This run uses the IHP SG13G2 PDK with a modified .lib file. The gates' delay, capacitance and power values were changed, so the results differ from those of the original IHP SG13G2. The other PDK files (.lef, .gds, wire RC) are unchanged.

File: config.mk
export PLATFORM = ihp-sg13g2
export DESIGN_NAME = dm9000a_bus_arbiter
export DESIGN_NICKNAME = d
export VERILOG_FILES = /design/src/rtl/enet_pkg.sv /design/src/rtl/dm9000a_bus_cycle.sv /design/src/rtl/dm9000a_bus_arbiter.sv
export SDC_FILE = /design/constraint.sdc
export NUM_CORES = 1
export LEC_CHECK = 0
export ABC_AREA = 1
export BUFFER_PORTS_ARGS = -buffer_cell sg13g2_buf_4
export CAP_MARGIN = 20
export CORE_MARGIN = 22
export CORE_UTILIZATION = 50
export DETAILED_ROUTE_END_ITERATION = 8
export LIB_FILES = /design/modified/sg13g2_stdcell_typ_1p20V_25C.lib
export PLACE_DENSITY = 0.82
export SYNTH_ARGS = -nofsm -noshare
export SYNTH_HDL_FRONTEND = slang
export SYNTH_HIERARCHICAL = 1
export SYNTH_SLANG_ARGS = --single-unit
File: constraint.sdc
create_clock -name CLK -period 1.6 [get_ports CLK]
set_clock_uncertainty 0.1 [all_clocks]
set_input_delay 0.16 -clock CLK [delete_from_list [all_inputs] [get_ports CLK]]
set_output_delay 0.16 -clock CLK [all_outputs]
set_load 0.005 [all_outputs]
File: src/rtl/enet_pkg.sv
// Shared types and default timing for the DM9000A host-bus arbiter.
package enet_pkg;

    localparam int DATA_W      = 16;
    localparam int T_SETUP_DEF = 1;
    localparam int T_PULSE_DEF = 3;
    localparam int T_REC_DEF   = 2;

    localparam int REQ_CFG = 0;
    localparam int REQ_TX  = 1;

    typedef enum logic [1:0] {
        IDLE  = 2'd0,
        SETUP = 2'd1,
        PULSE = 2'd2,
        REC   = 2'd3
    } bus_state_e;

    function automatic int max3(input int a, input int b, input int c);
        int m;
        m = (a > b) ? a : b;
        return (m > c) ? m : c;
    endfunction

endpackage

File: src/rtl/dm9000a_bus_cycle.sv
// One DM9000A index/data bus cycle: setup, strobe pulse, recovery.
module dm9000a_bus_cycle
    import enet_pkg::*;
#(
    parameter int DW      = DATA_W,
    parameter int T_SETUP = T_SETUP_DEF,
    parameter int T_PULSE = T_PULSE_DEF,
    parameter int T_REC   = T_REC_DEF
) (
    input  logic          clk,
    input  logic          rst_n,
    input  logic          start,
    input  logic          cmd,
    input  logic          wr,
    input  logic [DW-1:0] wdata,
    input  logic [DW-1:0] data_i,
    output logic          idle,
    output logic          done,
    output logic [DW-1:0] rdata,
    output logic          cs_n,
    output logic          cmd_o,
    output logic          wr_n,
    output logic          rd_n,
    output logic [DW-1:0] data_o,
    output logic          data_oe
);

    localparam int TMAX = max3(T_SETUP, T_PULSE, T_REC);
    localparam int CW   = (TMAX > 1) ? $clog2(TMAX) : 1;

    localparam logic [CW-1:0] C_SETUP = CW'(T_SETUP - 1);
    localparam logic [CW-1:0] C_PULSE = CW'(T_PULSE - 1);
    localparam logic [CW-1:0] C_REC   = CW'(T_REC - 1);

    bus_state_e    state_q, state_d;
    logic [CW-1:0] cnt_q, cnt_d;
    logic          cmd_q, cmd_d;
    logic          wr_q, wr_d;
    logic [DW-1:0] wdata_q, wdata_d;
    logic [DW-1:0] rdata_q, rdata_d;

    always_ff @(posedge clk or negedge rst_n) begin
        if (!rst_n) begin
            state_q <= IDLE;
            cnt_q   <= '0;
            cmd_q   <= 1'b0;
            wr_q    <= 1'b0;
            wdata_q <= '0;
            rdata_q <= '0;
        end else begin
            state_q <= state_d;
            cnt_q   <= cnt_d;
            cmd_q   <= cmd_d;
            wr_q    <= wr_d;
            wdata_q <= wdata_d;
            rdata_q <= rdata_d;
        end
    end

    always_comb begin
        state_d = state_q;
        cnt_d   = cnt_q;
        cmd_d   = cmd_q;
        wr_d    = wr_q;
        wdata_d = wdata_q;
        rdata_d = rdata_q;
        unique case (state_q)
            IDLE: begin
                if (start) begin
                    state_d = SETUP;
                    cnt_d   = C_SETUP;
                    cmd_d   = cmd;
                    wr_d    = wr;
                    wdata_d = wdata;
                end
            end
            SETUP: begin
                if (cnt_q == '0) begin
                    state_d = PULSE;
                    cnt_d   = C_PULSE;
                end else begin
                    cnt_d = cnt_q - 1'b1;
                end
            end
            PULSE: begin
                if (cnt_q == '0) begin
                    state_d = REC;
                    cnt_d   = C_REC;
                    // pad is captured on the edge that ends the strobe
                    if (!wr_q) rdata_d = data_i;
                end else begin
                    cnt_d = cnt_q - 1'b1;
                end
            end
            REC: begin
                if (cnt_q == '0) state_d = IDLE;
                else             cnt_d   = cnt_q - 1'b1;
            end
            default: state_d = IDLE;
        endcase
    end

    // pins decode straight from state so a reset releases them at once
    assign idle    = (state_q == IDLE);
    assign done    = (state_q == REC) && (cnt_q == C_REC);
    assign rdata   = rdata_q;
    assign cs_n    = !((state_q == SETUP) || (state_q == PULSE));
    assign cmd_o   = idle ? 1'b0 : cmd_q;
    assign wr_n    = !((state_q == PULSE) && wr_q);
    assign rd_n    = !((state_q == PULSE) && !wr_q);
    assign data_oe = !idle && wr_q;
    assign data_o  = data_oe ? wdata_q : '0;

endmodule

File: src/rtl/dm9000a_bus_arbiter.sv
// Two-port arbiter sharing the DM9000A host bus; lock keeps pairs/bursts atomic.
module dm9000a_bus_arbiter
    import enet_pkg::*;
#(
    parameter int DW      = DATA_W,
    parameter int T_SETUP = T_SETUP_DEF,
    parameter int T_PULSE = T_PULSE_DEF,
    parameter int T_REC   = T_REC_DEF
) (
    input  logic                CLK,
    input  logic                RST_N,
    input  logic [1:0]          req_valid,
    input  logic [1:0]          req_cmd,
    input  logic [1:0]          req_wr,
    input  logic [1:0]          req_last,
    input  logic [1:0][DW-1:0]  req_wdata,
    output logic [1:0]          req_ready,
    output logic [1:0]          rsp_valid,
    output logic [DW-1:0]       rsp_rdata,
    output logic                busy,
    output logic                ENET_CS_N,
    output logic                ENET_CMD,
    output logic                ENET_WR_N,
    output logic                ENET_RD_N,
    output logic [DW-1:0]       ENET_DATA_O,
    output logic                ENET_DATA_OE,
    input  logic [DW-1:0]       ENET_DATA_I
);

    logic lock_q, lock_d;
    logic ptr_q, ptr_d;
    logic owner_q, owner_d;
    logic grant;
    logic accept;
    logic idle;
    logic done;

    always_ff @(posedge CLK or negedge RST_N) begin
        if (!RST_N) begin
            lock_q  <= 1'b0;
            ptr_q   <= 1'b0;
            owner_q <= 1'b0;
        end else begin
            lock_q  <= lock_d;
            ptr_q   <= ptr_d;
            owner_q <= owner_d;
        end
    end

    always_comb begin
        grant = 1'b0;
        if (lock_q)              grant = owner_q;
        else if (&req_valid)     grant = ptr_q;
        else if (req_valid[1])   grant = 1'b1;
    end

    always_comb begin
        req_ready        = '0;
        req_ready[grant] = idle && req_valid[grant];
    end

    assign accept = |req_ready;

    always_comb begin
        lock_d  = lock_q;
        ptr_d   = ptr_q;
        owner_d = owner_q;
        if (accept) begin
            owner_d = grant;
            lock_d  = !req_last[grant];
            if (req_last[grant]) ptr_d = !ptr_q;
        end
    end

    always_comb begin
        rsp_valid          = '0;
        rsp_valid[owner_q] = done;
    end

    assign busy = !idle;

    dm9000a_bus_cycle #(
        .DW      (DW),
        .T_SETUP (T_SETUP),
        .T_PULSE (T_PULSE),
        .T_REC   (T_REC)
    ) u_cycle (
        .clk     (CLK),
        .rst_n   (RST_N),
        .start   (accept),
        .cmd     (req_cmd[grant]),
        .wr      (req_wr[grant]),
        .wdata   (req_wdata[grant]),
        .data_i  (ENET_DATA_I),
        .idle    (idle),
        .done    (done),
        .rdata   (rsp_rdata),
        .cs_n    (ENET_CS_N),
        .cmd_o   (ENET_CMD),
        .wr_n    (ENET_WR_N),
        .rd_n    (ENET_RD_N),
        .data_o  (ENET_DATA_O),
        .data_oe (ENET_DATA_OE)
    );

    a_timing: assert property (@(posedge CLK)
        (T_SETUP >= 1) && (T_PULSE >= 1) && (T_REC >= 1));

    a_strobes: assert property (@(posedge CLK) disable iff (!RST_N)
        !(!ENET_WR_N && !ENET_RD_N));

    a_cs: assert property (@(posedge CLK) disable iff (!RST_N)
        (!ENET_WR_N || !ENET_RD_N) |-> !ENET_CS_N);

    a_rsp: assert property (@(posedge CLK) disable iff (!RST_N)
        $onehot0(rsp_valid));

    for (genvar i = 0; i < 2; i++) begin : g_hold
        a_hold: assert property (@(posedge CLK) disable iff (!RST_N)
            req_valid[i] && !req_ready[i] |=> !req_valid[i] ||
            ($stable(req_cmd[i]) && $stable(req_wr[i]) &&
             $stable(req_last[i]) && $stable(req_wdata[i])));
    end

endmodule
File: ihp-sg13g2_excerpts/config.mk
# From ihp-sg13g2/config.mk (excerpt)
# A value set with ?= is a default, which the design's own settings replace.
export DONT_USE_CELLS += \
sg13g2_lgcp_1 \
sg13g2_sighold \
sg13g2_slgcp_1 \
sg13g2_dfrbp_2
export IO_PLACER_V ?= Metal2
export IO_PLACER_H ?= Metal3
export MIN_ROUTING_LAYER    ?= Metal2
export MAX_ROUTING_LAYER    ?= Metal5
File: ihp-sg13g2_excerpts/tech.lef
# From ihp-sg13g2/lef/sg13g2_tech.lef (excerpt)
LAYER Metal1
  TYPE ROUTING ;
  DIRECTION HORIZONTAL ;
  PITCH 0.42 ;
  WIDTH 0.16 ;
END Metal1
LAYER Metal2
  TYPE ROUTING ;
  DIRECTION VERTICAL ;
  PITCH 0.48 ;
  WIDTH 0.20 ;
END Metal2
LAYER Metal3
  TYPE ROUTING ;
  DIRECTION HORIZONTAL ;
  PITCH 0.42 ;
  WIDTH 0.20 ;
END Metal3
LAYER Metal4
  TYPE ROUTING ;
  DIRECTION VERTICAL ;
  PITCH 0.48 ;
  WIDTH 0.20 ;
END Metal4
LAYER Metal5
  TYPE ROUTING ;
  DIRECTION HORIZONTAL ;
  PITCH 0.42 ;
  WIDTH 0.20 ;
END Metal5
# From ihp-sg13g2/lef/sg13g2_stdcell.lef (excerpt)
SITE CoreSite
  CLASS CORE ;
  SIZE 0.48 BY 3.78 ;
END CoreSite
File: ihp-sg13g2_excerpts/setRC.tcl
# From ihp-sg13g2/setRC.tcl (excerpt)
# Resistance in kohm and capacitance in pF, per um of wire. Final timing uses extracted values instead.
set_layer_rc -layer Metal2 -resistance 2.53519E-03 -capacitance 1.69121E-04
set_layer_rc -layer Metal3 -resistance 1.54329E-03 -capacitance 1.82832E-04
set_layer_rc -layer Metal4 -resistance 6.31424E-04 -capacitance 1.66454E-04
set_layer_rc -layer Metal5 -resistance 6.84051E-04 -capacitance 8.57431E-05
set_wire_rc -signal -resistance 2.07259E-03 -capacitance 1.73072E-04
set_wire_rc -clock -resistance 2.48603E-03 -capacitance 1.44812E-04
File: ihp-sg13g2_excerpts/modified/cells.lib
/* modified .lib: these are not the original PDK's values */
/* An excerpt, not the whole library; the values are the modified ones that the flow read. It holds,
   for a selection of cell families, the type with the most instances after synthesis of run 1. Some
   cells of the worst setup path after synthesis of run 1 are included. Delay tables are given for
   some arcs of that path, cut to the rows and columns near its slews and loads. The other tables
   are samples, cut to their first index points. Everything else is left out. */
/* /design/modified/sg13g2_stdcell_typ_1p20V_25C.lib (modified) */
library (sg13g2_stdcell_typ_1p20V_25C) {
  delay_model : table_lookup;
  capacitive_load_unit (1,pf);
  leakage_power_unit : "1pW";
  time_unit : "1ns";
  voltage_unit : "1V";
  nom_voltage : 1.2;
  power_lut_template (POWER_7x7ds1) {
    variable_1 : input_transition_time;
    variable_2 : total_output_net_capacitance;
  }
  lu_table_template (TIMING_DELAY_7x7ds1) {
    variable_1 : input_net_transition;
    variable_2 : total_output_net_capacitance;
  }
  power_lut_template (passive_POWER_7x1ds1) {
    variable_1 : input_transition_time;
  }
  cell (sg13g2_a21oi_1) {
    area : 9.072;
    cell_leakage_power : 224.375;
    pin (Y) {
      direction : "output";
      function : "!((A1*A2)+B1)";
      max_capacitance : 0.3;
      timing () {
        related_pin : "A1";
        timing_sense : negative_unate;
        timing_type : combinational;
        cell_rise (TIMING_DELAY_7x7ds1) {
          index_1 ("0.0186, 0.0966");
          index_2 ("0.001, 0.0234, 0.039");
          values ( \
            "0.0600451, 0.22874, 0.343982", \
            "0.0929892, 0.270287, 0.386072" \
          );
        }
      }
    }
    pin (A1) {
      direction : "input";
      capacitance : 0.00382768;
    }
    pin (A2) {
      direction : "input";
      capacitance : 0.00387285;
    }
    pin (B1) {
      direction : "input";
      capacitance : 0.00365543;
    }
  }
  cell (sg13g2_buf_4) {
    area : 14.5152;
    cell_leakage_power : 522.899;
    pin (X) {
      direction : "output";
      function : "A";
      max_capacitance : 1.2;
      timing () {
        related_pin : "A";
        timing_sense : positive_unate;
        timing_type : combinational;
        cell_fall (TIMING_DELAY_7x7ds1) {
          index_1 ("0.0186, 0.0966, 0.174");
          index_2 ("0.001, 0.0936, 0.156");
          values ( \
            "0.0686891, 0.139311, 0.178265", \
            "0.10983, 0.181561, 0.220688", \
            "0.136978, 0.211003, 0.250095" \
          );
        }
      }
    }
    pin (A) {
      direction : "input";
      capacitance : 0.00470173;
    }
  }
  cell (sg13g2_dfrbpq_1) {
    area : 48.9888;
    cell_leakage_power : 770.879;
    pin (Q) {
      direction : "output";
      function : "IQ";
      max_capacitance : 0.3;
      timing () {
        related_pin : "CLK";
        timing_sense : non_unate;
        timing_type : rising_edge;
        cell_fall (TIMING_DELAY_7x7ds1) {
          index_1 ("0.0186, 0.0966");
          index_2 ("0.001, 0.0234, 0.039");
          values ( \
            "0.146571, 0.198662, 0.231544", \
            "0.182299, 0.23451, 0.267523" \
          );
        }
      }
    }
    pin (CLK) {
      direction : "input";
      capacitance : 0.00243732;
      internal_power () {
        rise_power (passive_POWER_7x1ds1) {
          index_1 ("0.0186, 0.0966, 0.174");
          values ( \
            "0.0086165, 0.00831519, 0.00833578" \
          );
        }
      }
    }
    pin (D) {
      direction : "input";
      capacitance : 0.00124927;
    }
    pin (RESET_B) {
      direction : "input";
      capacitance : 0.00447626;
    }
    ff (IQ,IQN) {
      clear : "RESET_B'";
      clocked_on : "CLK";
      next_state : "D";
    }
  }
  cell (sg13g2_inv_1) {
    area : 5.4432;
    cell_leakage_power : 86.9444;
    pin (Y) {
      direction : "output";
      function : "!(A)";
      max_capacitance : 0.3;
      timing () {
        related_pin : "A";
        timing_sense : negative_unate;
        timing_type : combinational;
        cell_rise (TIMING_DELAY_7x7ds1) {
          index_1 ("0.0186, 0.0966, 0.174");
          index_2 ("0.001, 0.0234, 0.039");
          values ( \
            "0.0320809, 0.132439, 0.199894", \
            "0.0621401, 0.198711, 0.268854", \
            "0.0771565, 0.251207, 0.32953" \
          );
        }
      }
    }
    pin (A) {
      direction : "input";
      capacitance : 0.00358431;
    }
  }
  cell (sg13g2_mux2_1) {
    area : 18.144;
    cell_leakage_power : 275.9;
    pin (X) {
      direction : "output";
      function : "(!S*A0)+(S*A1)";
      max_capacitance : 0.3;
      timing () {
        related_pin : "A0";
        timing_sense : positive_unate;
        timing_type : combinational;
        cell_rise (TIMING_DELAY_7x7ds1) {
          index_1 ("0.0186, 0.0966, 0.174");
          index_2 ("0.001, 0.0234");
          values ( \
            "0.102647, 0.1944", \
            "0.148788, 0.240974", \
            "0.180187, 0.273533" \
          );
        }
      }
      internal_power () {
        related_pin : "S";
        rise_power (POWER_7x7ds1) {
          index_1 ("0.0186, 0.0966, 0.174");
          index_2 ("0.001, 0.0234");
          values ( \
            "0.00689835, 0.0071876", \
            "0.00682893, 0.00710351", \
            "0.00680521, 0.00702599" \
          );
        }
      }
    }
    pin (A0) {
      direction : "input";
      capacitance : 0.0030308;
    }
    pin (A1) {
      direction : "input";
      capacitance : 0.00314422;
    }
    pin (S) {
      direction : "input";
      capacitance : 0.00550484;
    }
  }
  cell (sg13g2_nand2_1) {
    area : 7.2576;
    cell_leakage_power : 95.0574;
    pin (Y) {
      direction : "output";
      function : "!(A*B)";
      max_capacitance : 0.3;
      internal_power () {
        related_pin : "B";
        rise_power (POWER_7x7ds1) {
          index_1 ("0.0186, 0.0966, 0.174");
          index_2 ("0.001, 0.0234");
          values ( \
            "0.00130434, 0.001403", \
            "0.00120234, 0.00131197", \
            "0.00128013, 0.00127074" \
          );
        }
      }
    }
    pin (A) {
      direction : "input";
      capacitance : 0.00300137;
    }
    pin (B) {
      direction : "input";
      capacitance : 0.00309724;
    }
  }
  cell (sg13g2_nand2_2) {
    area : 10.8864;
    pin (Y) {
      direction : "output";
      function : "!(A*B)";
      max_capacitance : 0.6;
      timing () {
        related_pin : "B";
        timing_sense : negative_unate;
        timing_type : combinational;
        cell_fall (TIMING_DELAY_7x7ds1) {
          index_1 ("0.0966, 0.174");
          index_2 ("0.001, 0.0468");
          values ( \
            "0.0498993, 0.148033", \
            "0.0615319, 0.175482" \
          );
        }
      }
    }
    pin (A) {
      direction : "input";
      capacitance : 0.00581528;
    }
    pin (B) {
      direction : "input";
      capacitance : 0.00594166;
    }
  }
  cell (sg13g2_nor2b_1) {
    area : 9.072;
    cell_leakage_power : 209.715;
    pin (Y) {
      direction : "output";
      function : "!(A+!B_N)";
      max_capacitance : 0.3;
    }
    pin (A) {
      direction : "input";
      capacitance : 0.00368358;
    }
    pin (B_N) {
      direction : "input";
      capacitance : 0.00285507;
    }
  }
  cell (sg13g2_nor2b_2) {
    area : 12.7008;
    pin (Y) {
      direction : "output";
      function : "!(A+!B_N)";
      max_capacitance : 0.6;
      timing () {
        related_pin : "A";
        timing_sense : negative_unate;
        timing_type : combinational;
        cell_rise (TIMING_DELAY_7x7ds1) {
          index_1 ("0.0186, 0.0966");
          index_2 ("0.001, 0.0468");
          values ( \
            "0.0307219, 0.166918", \
            "0.0513053, 0.202243" \
          );
        }
      }
    }
    pin (A) {
      direction : "input";
      capacitance : 0.00714628;
    }
    pin (B_N) {
      direction : "input";
      capacitance : 0.00337739;
    }
  }
  cell (sg13g2_o21ai_1) {
    area : 9.072;
    cell_leakage_power : 158.3;
    pin (Y) {
      direction : "output";
      function : "!((A1+A2)*B1)";
      max_capacitance : 0.3;
      timing () {
        related_pin : "A2";
        timing_sense : negative_unate;
        timing_type : combinational;
        cell_rise (TIMING_DELAY_7x7ds1) {
          index_1 ("0.0186, 0.0966");
          index_2 ("0.001, 0.0234, 0.039");
          values ( \
            "0.0672564, 0.248819, 0.372296", \
            "0.101082, 0.289791, 0.413673" \
          );
        }
      }
    }
    pin (A1) {
      direction : "input";
      capacitance : 0.00289953;
    }
    pin (A2) {
      direction : "input";
      capacitance : 0.00287292;
    }
    pin (B1) {
      direction : "input";
      capacitance : 0.00276028;
    }
  }
  cell (sg13g2_or2_1) {
    area : 9.072;
    cell_leakage_power : 203.364;
    pin (X) {
      direction : "output";
      function : "(A+B)";
      max_capacitance : 0.3;
      timing () {
        related_pin : "A";
        timing_sense : positive_unate;
        timing_type : combinational;
        cell_rise (TIMING_DELAY_7x7ds1) {
          index_1 ("0.0186, 0.0966, 0.174");
          index_2 ("0.001, 0.0234");
          values ( \
            "0.0501664, 0.108883", \
            "0.0832421, 0.142425", \
            "0.104572, 0.164529" \
          );
        }
      }
    }
    pin (A) {
      direction : "input";
      capacitance : 0.00209844;
    }
    pin (B) {
      direction : "input";
      capacitance : 0.00195255;
    }
  }
  cell (sg13g2_xnor2_1) {
    area : 14.5152;
    cell_leakage_power : 362.267;
    pin (Y) {
      direction : "output";
      function : "!(A^B)";
      max_capacitance : 0.3;
      timing () {
        related_pin : "A";
        timing_sense : non_unate;
        timing_type : combinational;
        cell_rise (TIMING_DELAY_7x7ds1) {
          index_1 ("0.0186, 0.0966");
          index_2 ("0.001, 0.0234");
          values ( \
            "0.0630995, 0.216241", \
            "0.0950478, 0.253556" \
          );
        }
      }
    }
    pin (A) {
      direction : "input";
      capacitance : 0.00708346;
    }
    pin (B) {
      direction : "input";
      capacitance : 0.00641127;
    }
  }
}
# results with the modified .lib
# Yosys cells after proc, flatten, opt, wreduce, memory -nomap -nowiden
# Cells that the tools add are included.
[word_totals]
reg_bits = 41
latchBits = 0
ram_bits = 0
mem_bits_ro = 0
inputBits = 58
output_inout_bits = 42
word_cells = 79
n_memories = 0
[classes]
add_sub_neg = 1
multipliers = 0
n_div = 0
n_lt_le_gt_ge = 4
eq_ne = 9
shift = 0
n_mux = 29
bitwise_logic = 3
reduce_logical = 24
[op_table]
columns = ["op", "n"]
rows = [
  ["$mux 16", 3],
  ["$mux 2", 8],
  ["$pmux 2 s4", 2],
  ["$mux 1", 14],
  ["$reduce_and 2->1", 4],
  ["$logic_and 1x1->1", 7],
  ["$logic_not 1->1", 7],
  ["$ne 2x1->1 const B", 3],
  ["$and 2x2->2", 2],
  ["$eq 2x1->1 const B", 2],
  ["$eq 2x2->1 const B", 2],
  ["$logic_not 2->1", 2],
  ["$lt 1x2->1 const B", 2],
  ["$ne 2x2->1 const B", 2],
  ["$reduce_and 4->1", 1],
  ["$reduce_and 3->1", 1],
  ["$demux 1 s1", 2],
  ["$ge 1x1->1 const B", 2],
  ["$reduce_or 2->1", 1],
  ["$sub 2x1->2 const B", 1],
  ["$logic_or 1x1->1", 1],
  ["$not 1->1", 1],
]

# Logic depth before layout (Yosys ltp)
# Gate-level depths: netlist of run 1.
[logic_depth]
word_depth = 11
depth_mapped = 10

# Cells and area by module
# The synthesis of run 1 kept the hierarchy.
[modules_own_cells]
columns = ["module", "instances", "cells_per_inst", "area_per_inst_um2", "seq_area_each_um2"]
rows = [
  ["dm9000a_bus_cycle", 1, 203, 3260.5, 1861.6],
  ["dm9000a_bus_arbiter", 1, 54, 782.0, 147.0],
]

# Least setup slack after synthesis of run 1
# OpenSTA, ideal clock, no wires.
[synth_timing]
path_kind = "flip-flop to flip-flop"
from = "reg u_cycle.state_q[1]"
to = "reg u_cycle.wdata_q[0]"
setup_time_ns = 0.123
t_arrival_ns = 0.919
slack_ns = 0.459
path_stages_with_launch = 7
path_buffers = 1
path_cell_list = "dfrbpq_1 -> nor2_2 -> nand2_2 -> nor2b_2 -> nand2_2 -> buf_4 -> o21ai_1"
[synth_via]
elab_chain_len = 5
[synth_rtl]
columns = ["item", "line", "source"]
rows = [
  ["from (decl)", "dm9000a_bus_cycle.sv:35", "bus_state_e state_q, state_d;"],
  ["from (signal assigned)", "dm9000a_bus_cycle.sv:51", "state_q <= state_d;"],
  ["$logic_not 2->1", "dm9000a_bus_cycle.sv:104", "assign idle = (state_q == IDLE);"],
  ["via idle", "dm9000a_bus_arbiter.sv:35", "logic idle;"],
  ["$logic_and 1x1->1", "dm9000a_bus_arbiter.sv:59", "req_ready[grant] = idle && req_valid[grant];"],
  ["$and 2x2->2 (no source line)", "n/a", ""],
  ["$reduce_or 2->1", "dm9000a_bus_arbiter.sv:62", "assign accept = |req_ready;"],
  ["via accept", "dm9000a_bus_arbiter.sv:34", "logic accept;"],
  ["$reduce_and 2->1 (no source line)", "n/a", ""],
  ["to (signal assigned)", "dm9000a_bus_cycle.sv:55", "wdata_q <= wdata_d;"],
  ["to (decl)", "dm9000a_bus_cycle.sv:39", "logic [DW-1:0] wdata_q, wdata_d;"],
]
# The timed path passes the listed nets, and every way through them passes these cells.
# A chain may end at the register's enable or synchronous reset.

# Worst setup path in the final report of run 1
[layout_timing]
from = "reg u_cycle.state_q[1]"
to = "out ENET_RD_N"
[layout_via]
elab_chain_len = 3
[layout_rtl]
columns = ["item", "line", "source"]
rows = [
  ["$eq 2x2->1", "dm9000a_bus_cycle.sv:110", "assign rd_n = !((state_q == PULSE) && !wr_q);"],
  ["$logic_and 1x1->1", "dm9000a_bus_cycle.sv:110", ""],
  ["$logic_not 1->1", "dm9000a_bus_cycle.sv:110", ""],
  ["to (decl)", "dm9000a_bus_arbiter.sv:24", "output logic ENET_RD_N,"],
]
# No other way between the ends.

# Use of the excerpt's cells after synthesis of run 1
[synth_cell_usage]
columns = ["cell", "n", "total_area_um2"]
rows = [
  ["nand2_1", 70, 508.0],
  ["dfrbpq_1", 41, 2008.5],
  ["inv_1", 28, 152.4],
  ["o21ai_1", 21, 190.5],
  ["nor2b_1", 19, 172.4],
  ["mux2_1", 18, 326.6],
  ["buf_4", 8, 116.1],
  ["nand2_2", 8, 87.1],
  ["nor2b_2", 2, 25.4],
  ["xnor2_1", 1, 14.5],
  ["a21oi_1", 1, 9.1],
  ["or2_1", 1, 9.1],
  ["types not in the excerpt (10)", 39, 422.8],
  ["total", 257, 4042.5],
]

# Worst setup path after synthesis of run 1, arc by arc
# OpenSTA, ideal clock, no wires.
[synth_path_start]
path_kind = "flip-flop to flip-flop"
launch_clk_at_ns = 0.0000
[synth_path_arcs]
columns = ["cell", "arc", "edge_in_out", "in_slew_ns", "fanout", "load_cap_pF", "cell_delay_ns", "out_arrival_ns"]
rows = [
  ["dfrbpq_1", "CLK -> Q", "rise -> fall", 0.0000, 7, 0.0297, 0.2034, 0.2034],
  ["nor2_2", "B -> Y", "fall -> rise", 0.0926, 7, 0.0302, 0.1520, 0.3554],
  ["nand2_2", "B -> Y", "rise -> fall", 0.1458, 2, 0.0105, 0.0798, 0.4352],
  ["nor2b_2", "A -> Y", "fall -> rise", 0.0495, 9, 0.0334, 0.1394, 0.5745],
  ["nand2_2", "B -> Y", "rise -> fall", 0.1553, 9, 0.0312, 0.1315, 0.7060],
  ["buf_4", "A -> X", "fall -> fall", 0.1045, 10, 0.0276, 0.1333, 0.8393],
  ["o21ai_1", "A2 -> Y", "fall -> rise", 0.0422, 1, 0.0012, 0.0794, 0.9187],
]
[synth_capture]
t_arrival_ns = 0.9187
required_time_ns = 1.3774
slack_ns = 0.4586

# results with the modified .lib
==> results.cfg, run 1 <==
[outcome]
status = completed

[finish]
drive_above_1_share = 0.315
syn_to_final_growth_pct = 47.5
diodes = 0
final_nets = 459

[setup_path]
reg2reg_slack_ns = 0.30
cp_max_fo = 7
timing.rr.start = u_cycle/state_q[0]
crit_family = simple AND/OR/NAND/NOR gates
reg2reg_depth = 6
cp-start-kind = register
cpPeakStageDelay_ns = 0.28
cp-end-kind = primary output
crit_start = u_cycle/state_q[1]
path_cells = nor2b_1 -> buf_1 -> nand2_1 -> buf_4
crit_required_ns = 1.34
r2r_end = u_cycle/wdata_q[2]
cp_num_buf_inv = 2
crit_type = reg -> out
critPathArrivalTime_ns = 1.20
slowest_stage = nor2b_1

[synthesis]
synth_ff_type = dfrbpq_1
synth_seq_cells = 41
synth_top_area_cell = dfrbpq_1
syn-num-nets = 315
synth_top_area_share = 0.497
synth-seq-area-share = 0.497
syn_area_um2 = 4040
ys_warn_count = 4
synth.avg_cell_area_um2 = 15.7
yosysUniqueCellTypes = 22
synth_area_leaders = dfrbpq_1, nand2_1, mux2_1
synth_cells = 257

[global_routing]
track_usage = 0.0791
antenna_found_initial = 0
grt.overflow.total = 0
grt_pass1_vias = 2288
grt_max_degree = 9
grt_pass1_wl_um = 15300

[power_and_ir_drop]
p_leak_nw = 233
clkPwrFrac = 0.119
power_frac_comb = 0.413
switchingPower_w = 0.00129
swShare = 0.330
ir_drop_mv = 5.61
p_per_area_nw_per_um2 = 657
sequentialPowerShare = 0.468
p_int_w = 0.00262

[sta]
fmax_ghz = 0.686
tightestPinTransition_ns = 0.270
post-route-min-period_ns = 1.46
setup_tns_ns = 0
slew_headroom = 0.892
hold_viol = 0
rsz0062_at_grt = no
fin_crit_sh = 0.911
drv_slew = 0
timing.hold.ws_ns = 0.0717
fin_ws_ns = 0.142
drv_fanout = 0
setup_viol = 0

[clocking]
cts_root_buf = buf_4
cts_made_buffers = 9
numClockSinks = 41
clkTransAtPathRegs_ns = 0.05
clk_path_buf_depth = 2
htree_num_levels = 3
clk_latency_ns = 0.26
cts_tree = built
postCtsSetupRepairBufs = 0

[worst_hold_path]
hp-class = in -> reg
hp-start = req_last[1]
min_to = ptr_q
holdPathStages = 5

[route]
drt_iter0_drc = 132
metal2Wirelength_um = 4960
route.metal4.wl_um = 219
wl_metal3_um = 4780
drc = 0
wl_um = 9960
first_pass_iters = 4
vias_per_cell = 5.27
ant_nets = 0
wire_per_inst_um = 24.5
route.vias.total = 2138

[die]
start_util = 0.518
tap_cells = 0
dieHeight_um = 134
row_count = 23
design.core.area_um2 = 7800
die_x_um = 134
pin_count = 100
die-area_um2 = 17900

[place]
dp_slack_ns = 0.264
gp_congestion = 0.579
numPortBuffers = 99
place_hpwl_um = 7940

[flow_run]
cap_violations = 0
==> cell usage in the layout, fill, tap and decap left out <==
cell type	instances
o21ai_1	21
nor2_1	4
inv_2	2
xnor2_1	1
buf_4	108
nand2_2	8
or2_1	1
inv_1	27
nor2b_1	19
a21oi_1	1
buf_1	33
inv_4	1
nand3_1	5
nand4_1	16
nor2b_2	2
nand2_1	70
dfrbpq_2	2
dlygate4sd3_1	17
dfrbpq_1	39
mux2_1	18
nor2_2	2
nand2b_1	3
nor3_1	3
buf_2	3
==> cell type report <==
| type | count | area [um^2] |
|---|---|---|
| Clock buffer | 16 | 181 |
| Fill cell | 341 | 1840 |
| Inverter | 30 | 172 |
| Multi-Input combinational cell | 174 | 1670 |
| Sequential cell | 41 | 2010 |
| Timing Repair Buffer | 145 | 1930 |
==> registers in the layout (all words and copies together) (netlist names) <==
name             count
owner_q              1
u_cycle/rdata       16
lock_q               1
ptr_q                1
u_cycle/wdata_q     16
u_cycle/state_q      2
u_cycle/wr_q         1
u_cycle/cmd_q        1
u_cycle/cnt_q        2
==> logic make-up (layout without fill, tap and decap cells) <==
family	Yosys count	in the layout	share of synthesized area
AND/OR/NAND/NOR	133	133	0.279
buffers and inverters	42	191	0.0907
flip-flops	41	41	0.497
AO/OA/AOI/OAI	22	22	0.0494
multiplexers	18	18	0.0808
XOR/XNOR	1	1	0.00359
==> stage by stage <==
step | utilization | power (W) | instance area (um^2) | std cells
6_report | 0.764 | 0.00392 | 5960 | 406
5_1_grt | 0.764 | 0.00420 | 5960 | 406
4_1_cts | 0.764 | 0.00392 | 5960 | 406
3_5_place_dp | 0.704 | 0.00342 | 5500 | 373
3_3_place_gp | 0.704 | 0.00336 | 5500 | 373
2_1_floorplan | - | 0.00270 | 4040 | 257
==> synthesized netlist by cell type (2+ instances only) <==
cell and number:
nor2_1 4, nand2b_1 3, nor2b_2 2, nor2_2 2
nand2_1 70, inv_1 28, nand3_1 5, nand4_1 16
buf_4 8, mux2_1 18, dfrbpq_1 41, o21ai_1 21
nor2b_1 19, nor3_1 3, nand2_2 8, buf_8 3
==> repair_timing <==
item / CTS / global route
cloned: 0 / 0
endpoints found under the setup margin: 5 / 14
hold buffers: 17 / 0
endpoints found under the hold margin: 19 / 0
gates resized for setup: 1 / 3
==> per-layer routing <==
metal   global-route usage  up-vias  part of all wire
Metal5                   0        -                 0
Metal4            0.000533        0             0.022
Metal3               0.135       48              0.48
Metal2               0.187      941              0.50
Metal1                   -     1149                 -
==> worst max path at each step <==
stage                                     to  slack (ns)  depth (start not counted)
after floorplan           u_cycle/wdata_q[0]        0.46                          6
after global placement          ENET_DATA_OE        0.30                          6
after detailed placement  u_cycle/wdata_q[2]        0.26                          9
after CTS                    ENET_DATA_O[15]        0.03                          6
after global routing            ENET_DATA_OE        0.02                          6
final                              ENET_RD_N        0.14                          4
==> worst reg2reg max path: stages, from the launching register on <==
cell and delay, ns:
dfrbpq_2 0.22, nor2_2 0.17, nand2_2 0.09, nor2b_2 0.14, nand2_2 0.14, buf_1 0.18
o21ai_1 0.13
==> power by group through the flow <==
| stage | registers, W | clock network, W | logic, W |
|---|---|---|---|
| finish | 0.00183 | 0.000466 | 0.00162 |
| global route | 0.00187 | 0.000525 | 0.00180 |
| CTS | 0.00183 | 0.000479 | 0.00162 |
| detailed placement | 0.00184 | 0 | 0.00158 |
| global placement | 0.00182 | 0 | 0.00154 |
| floorplan | 0.00178 | 0 | 0.000918 |
Note: power is estimated with default switching activity, not from simulation.
==> inputs of run 2 (changes only) <==
PLACE_DENSITY = unset   (was 0.82)
PLACE_DENSITY_LB_ADDON = 0.05   (was unset)
# results with the modified .lib
==> run 2 against run 1 <==
Via count fell by 1.6%. Total power grew 0.93%. Worst hold slack improved by 0.0071 ns. Sequential share of layout area down 0.24 points. Non-clock buffer count unchanged. Fmax down 2.0%. Register-to-register slack better by 0.03 ns. Clock-buffer cell count is the same. Routed wire length down 3.1%. Global-route usage down 0.34 points. Critical endpoint is now req_ready[1].
==> results.cfg, run 2 (synthesis gave the netlist of run 1 again) <==
[power_and_ir_drop]
p_leak_nw = 237
sequentialPowerShare = 0.461
power.total_w = 0.00395
power_frac_comb = 0.420
clkPwrFrac = 0.119
ir_drop_mv = 5.56
switchingPower_w = 0.00129
swShare = 0.327
p_per_area_nw_per_um2 = 659
p_int_w = 0.00266

[outcome]
status = completed

[die]
pin_count = 100
die_x_um = 134
start_util = 0.518
design.core.area_um2 = 7800
die-area_um2 = 17900
row_count = 23
dieHeight_um = 134
tap_cells = 0

[sta]
fmax_ghz = 0.672
hold_viol = 0
drv_slew = 0
fin_crit_sh = 0.930
post-route-min-period_ns = 1.49
tightestPinTransition_ns = 0.278
drv_fanout = 0
timing.hold.ws_ns = 0.0787
fin_ws_ns = 0.112
setup_viol = 0
slew_headroom = 0.889

[clocking]
numClockSinks = 41
clk_latency_ns = 0.26
htree_num_levels = 3
cts_tree = built
cts_root_buf = buf_4
clk_path_buf_depth = 2
clkTransAtPathRegs_ns = 0.05
cts_made_buffers = 9

[worst_hold_path]
holdPathStages = 5
hp-class = in -> reg

[place]
place_hpwl_um = 7680
dp_slack_ns = 0.250
place_inst = 370
numPortBuffers = 99
gp_congestion = 0.565

[setup_path]
cp-start-kind = register
crit_required_ns = 1.34
cp_max_fo = 6
critPathArrivalTime_ns = 1.23
cpPeakStageDelay_ns = 0.23
path_cells = nor2_2 -> nand2_2 -> nor2b_2 -> buf_8 -> nand2_2 -> inv_1 -> buf_4
crit_type = reg -> out
cp-end-kind = primary output
cpMostUsedCell = nand2_2
reg2reg_depth = 8
slowest_stage = dfrbpq_1

[finish]
final_cell_mix = buf_4, nand2_1, dfrbpq_1
syn_to_final_growth_pct = 48.5
layout_commonest_cell = buf_4
nFillCells = 324
fin_cells = 406
diodes = 0
final_nets = 459
final_util = 0.769
drive_above_1_share = 0.320

[route]
drc = 0
route.vias.total = 2103
drt_iter0_drc = 119
wl_um = 9650
vias_per_cell = 5.18
first_pass_iters = 4
ant_nets = 0
wire_per_inst_um = 23.8

[flow_run]
cap_violations = 0

[global_routing]
grt_pass1_wl_um = 14600
grt.overflow.total = 0
track_usage = 0.0757
grt_pass1_vias = 2237
grt_max_degree = 9
antenna_found_initial = 0
[run 2: cell count changes in the layout (fill, tap and decap cells not counted)]
cell,change
buf_1,-3
buf_4,+1
buf_8,+2
dfrbpq_1,+1
dfrbpq_2,-1
[run 2: worst max-delay path: cells and delay by family (launching register included)]
family	cells	cell delay, ns
simple gates	4	0.40
buf+inv	3	0.32
flops	1	0.23
[run 2: final cells by class]
type | count | area, um^2 | area share
inverters | 30 | 172 | 0.0287
multi-input cells | 174 | 1670 | 0.278
clock buffers | 16 | 181 | 0.0302
flip-flops and latches | 41 | 2010 | 0.335
repair buffers | 145 | 1970 | 0.328
[run 2: per-stage QoR]
| step | setup TNS, ns | cell area, um^2 |
|---|---|---|
| 4_1_cts | 0 | 5940 |
| 5_1_grt | -0.00513 | 6000 |
| 3_5_place_dp | 0 | 5500 |
| 3_3_place_gp | 0 | 5500 |
| 2_1_floorplan | 0 | 4040 |
| 6_report | 0 | 6000 |
[run 2: final timing paths]
kind	start	end	slack, ns
max	u_cycle/state_q[0]	req_ready[1]	0.11
min	req_last[1]	ptr_q	0.08
max reg2reg	ptr_q	u_cycle/wr_q	0.33
min reg2reg	u_cycle/rdata[10]	u_cycle/rdata[10]	0.17
max in group asynchronous	RST_N	u_cycle/wdata_q[8]	0.55
min in group asynchronous	RST_N	ptr_q	0.42
[run 2: metal layers]
layer	up-vias	GRT usage	wire length (um)
Metal4	0	0	81
Metal2	930	0.185	5080
Metal5	-	0	0
Metal3	22	0.126	4490
Metal1	1151	-	-
[run 2: repair_timing]
| action | CTS | global route |
|---|---|---|
| hold buffers | 16 | 1 |
| pin swaps | 0 | 1 |
| gates resized for setup | 1 | 4 |
| endpoints found under the hold margin | 16 | 4 |
| endpoints found under the setup margin | 4 | 14 |
| setup buffers | 0 | 3 |
[run 2: power groups by stage]
| stage | combinational (W) | sequential [W] | clock, W |
|---|---|---|---|
| after floorplan | 0.000918 | 0.00178 | 0 |
| after global placement | 0.00156 | 0.00182 | 0 |
| after detailed placement | 0.00159 | 0.00183 | 0 |
| after CTS | 0.00163 | 0.00182 | 0.000481 |
| after global routing | 0.00184 | 0.00186 | 0.000520 |
| final | 0.00166 | 0.00182 | 0.000471 |
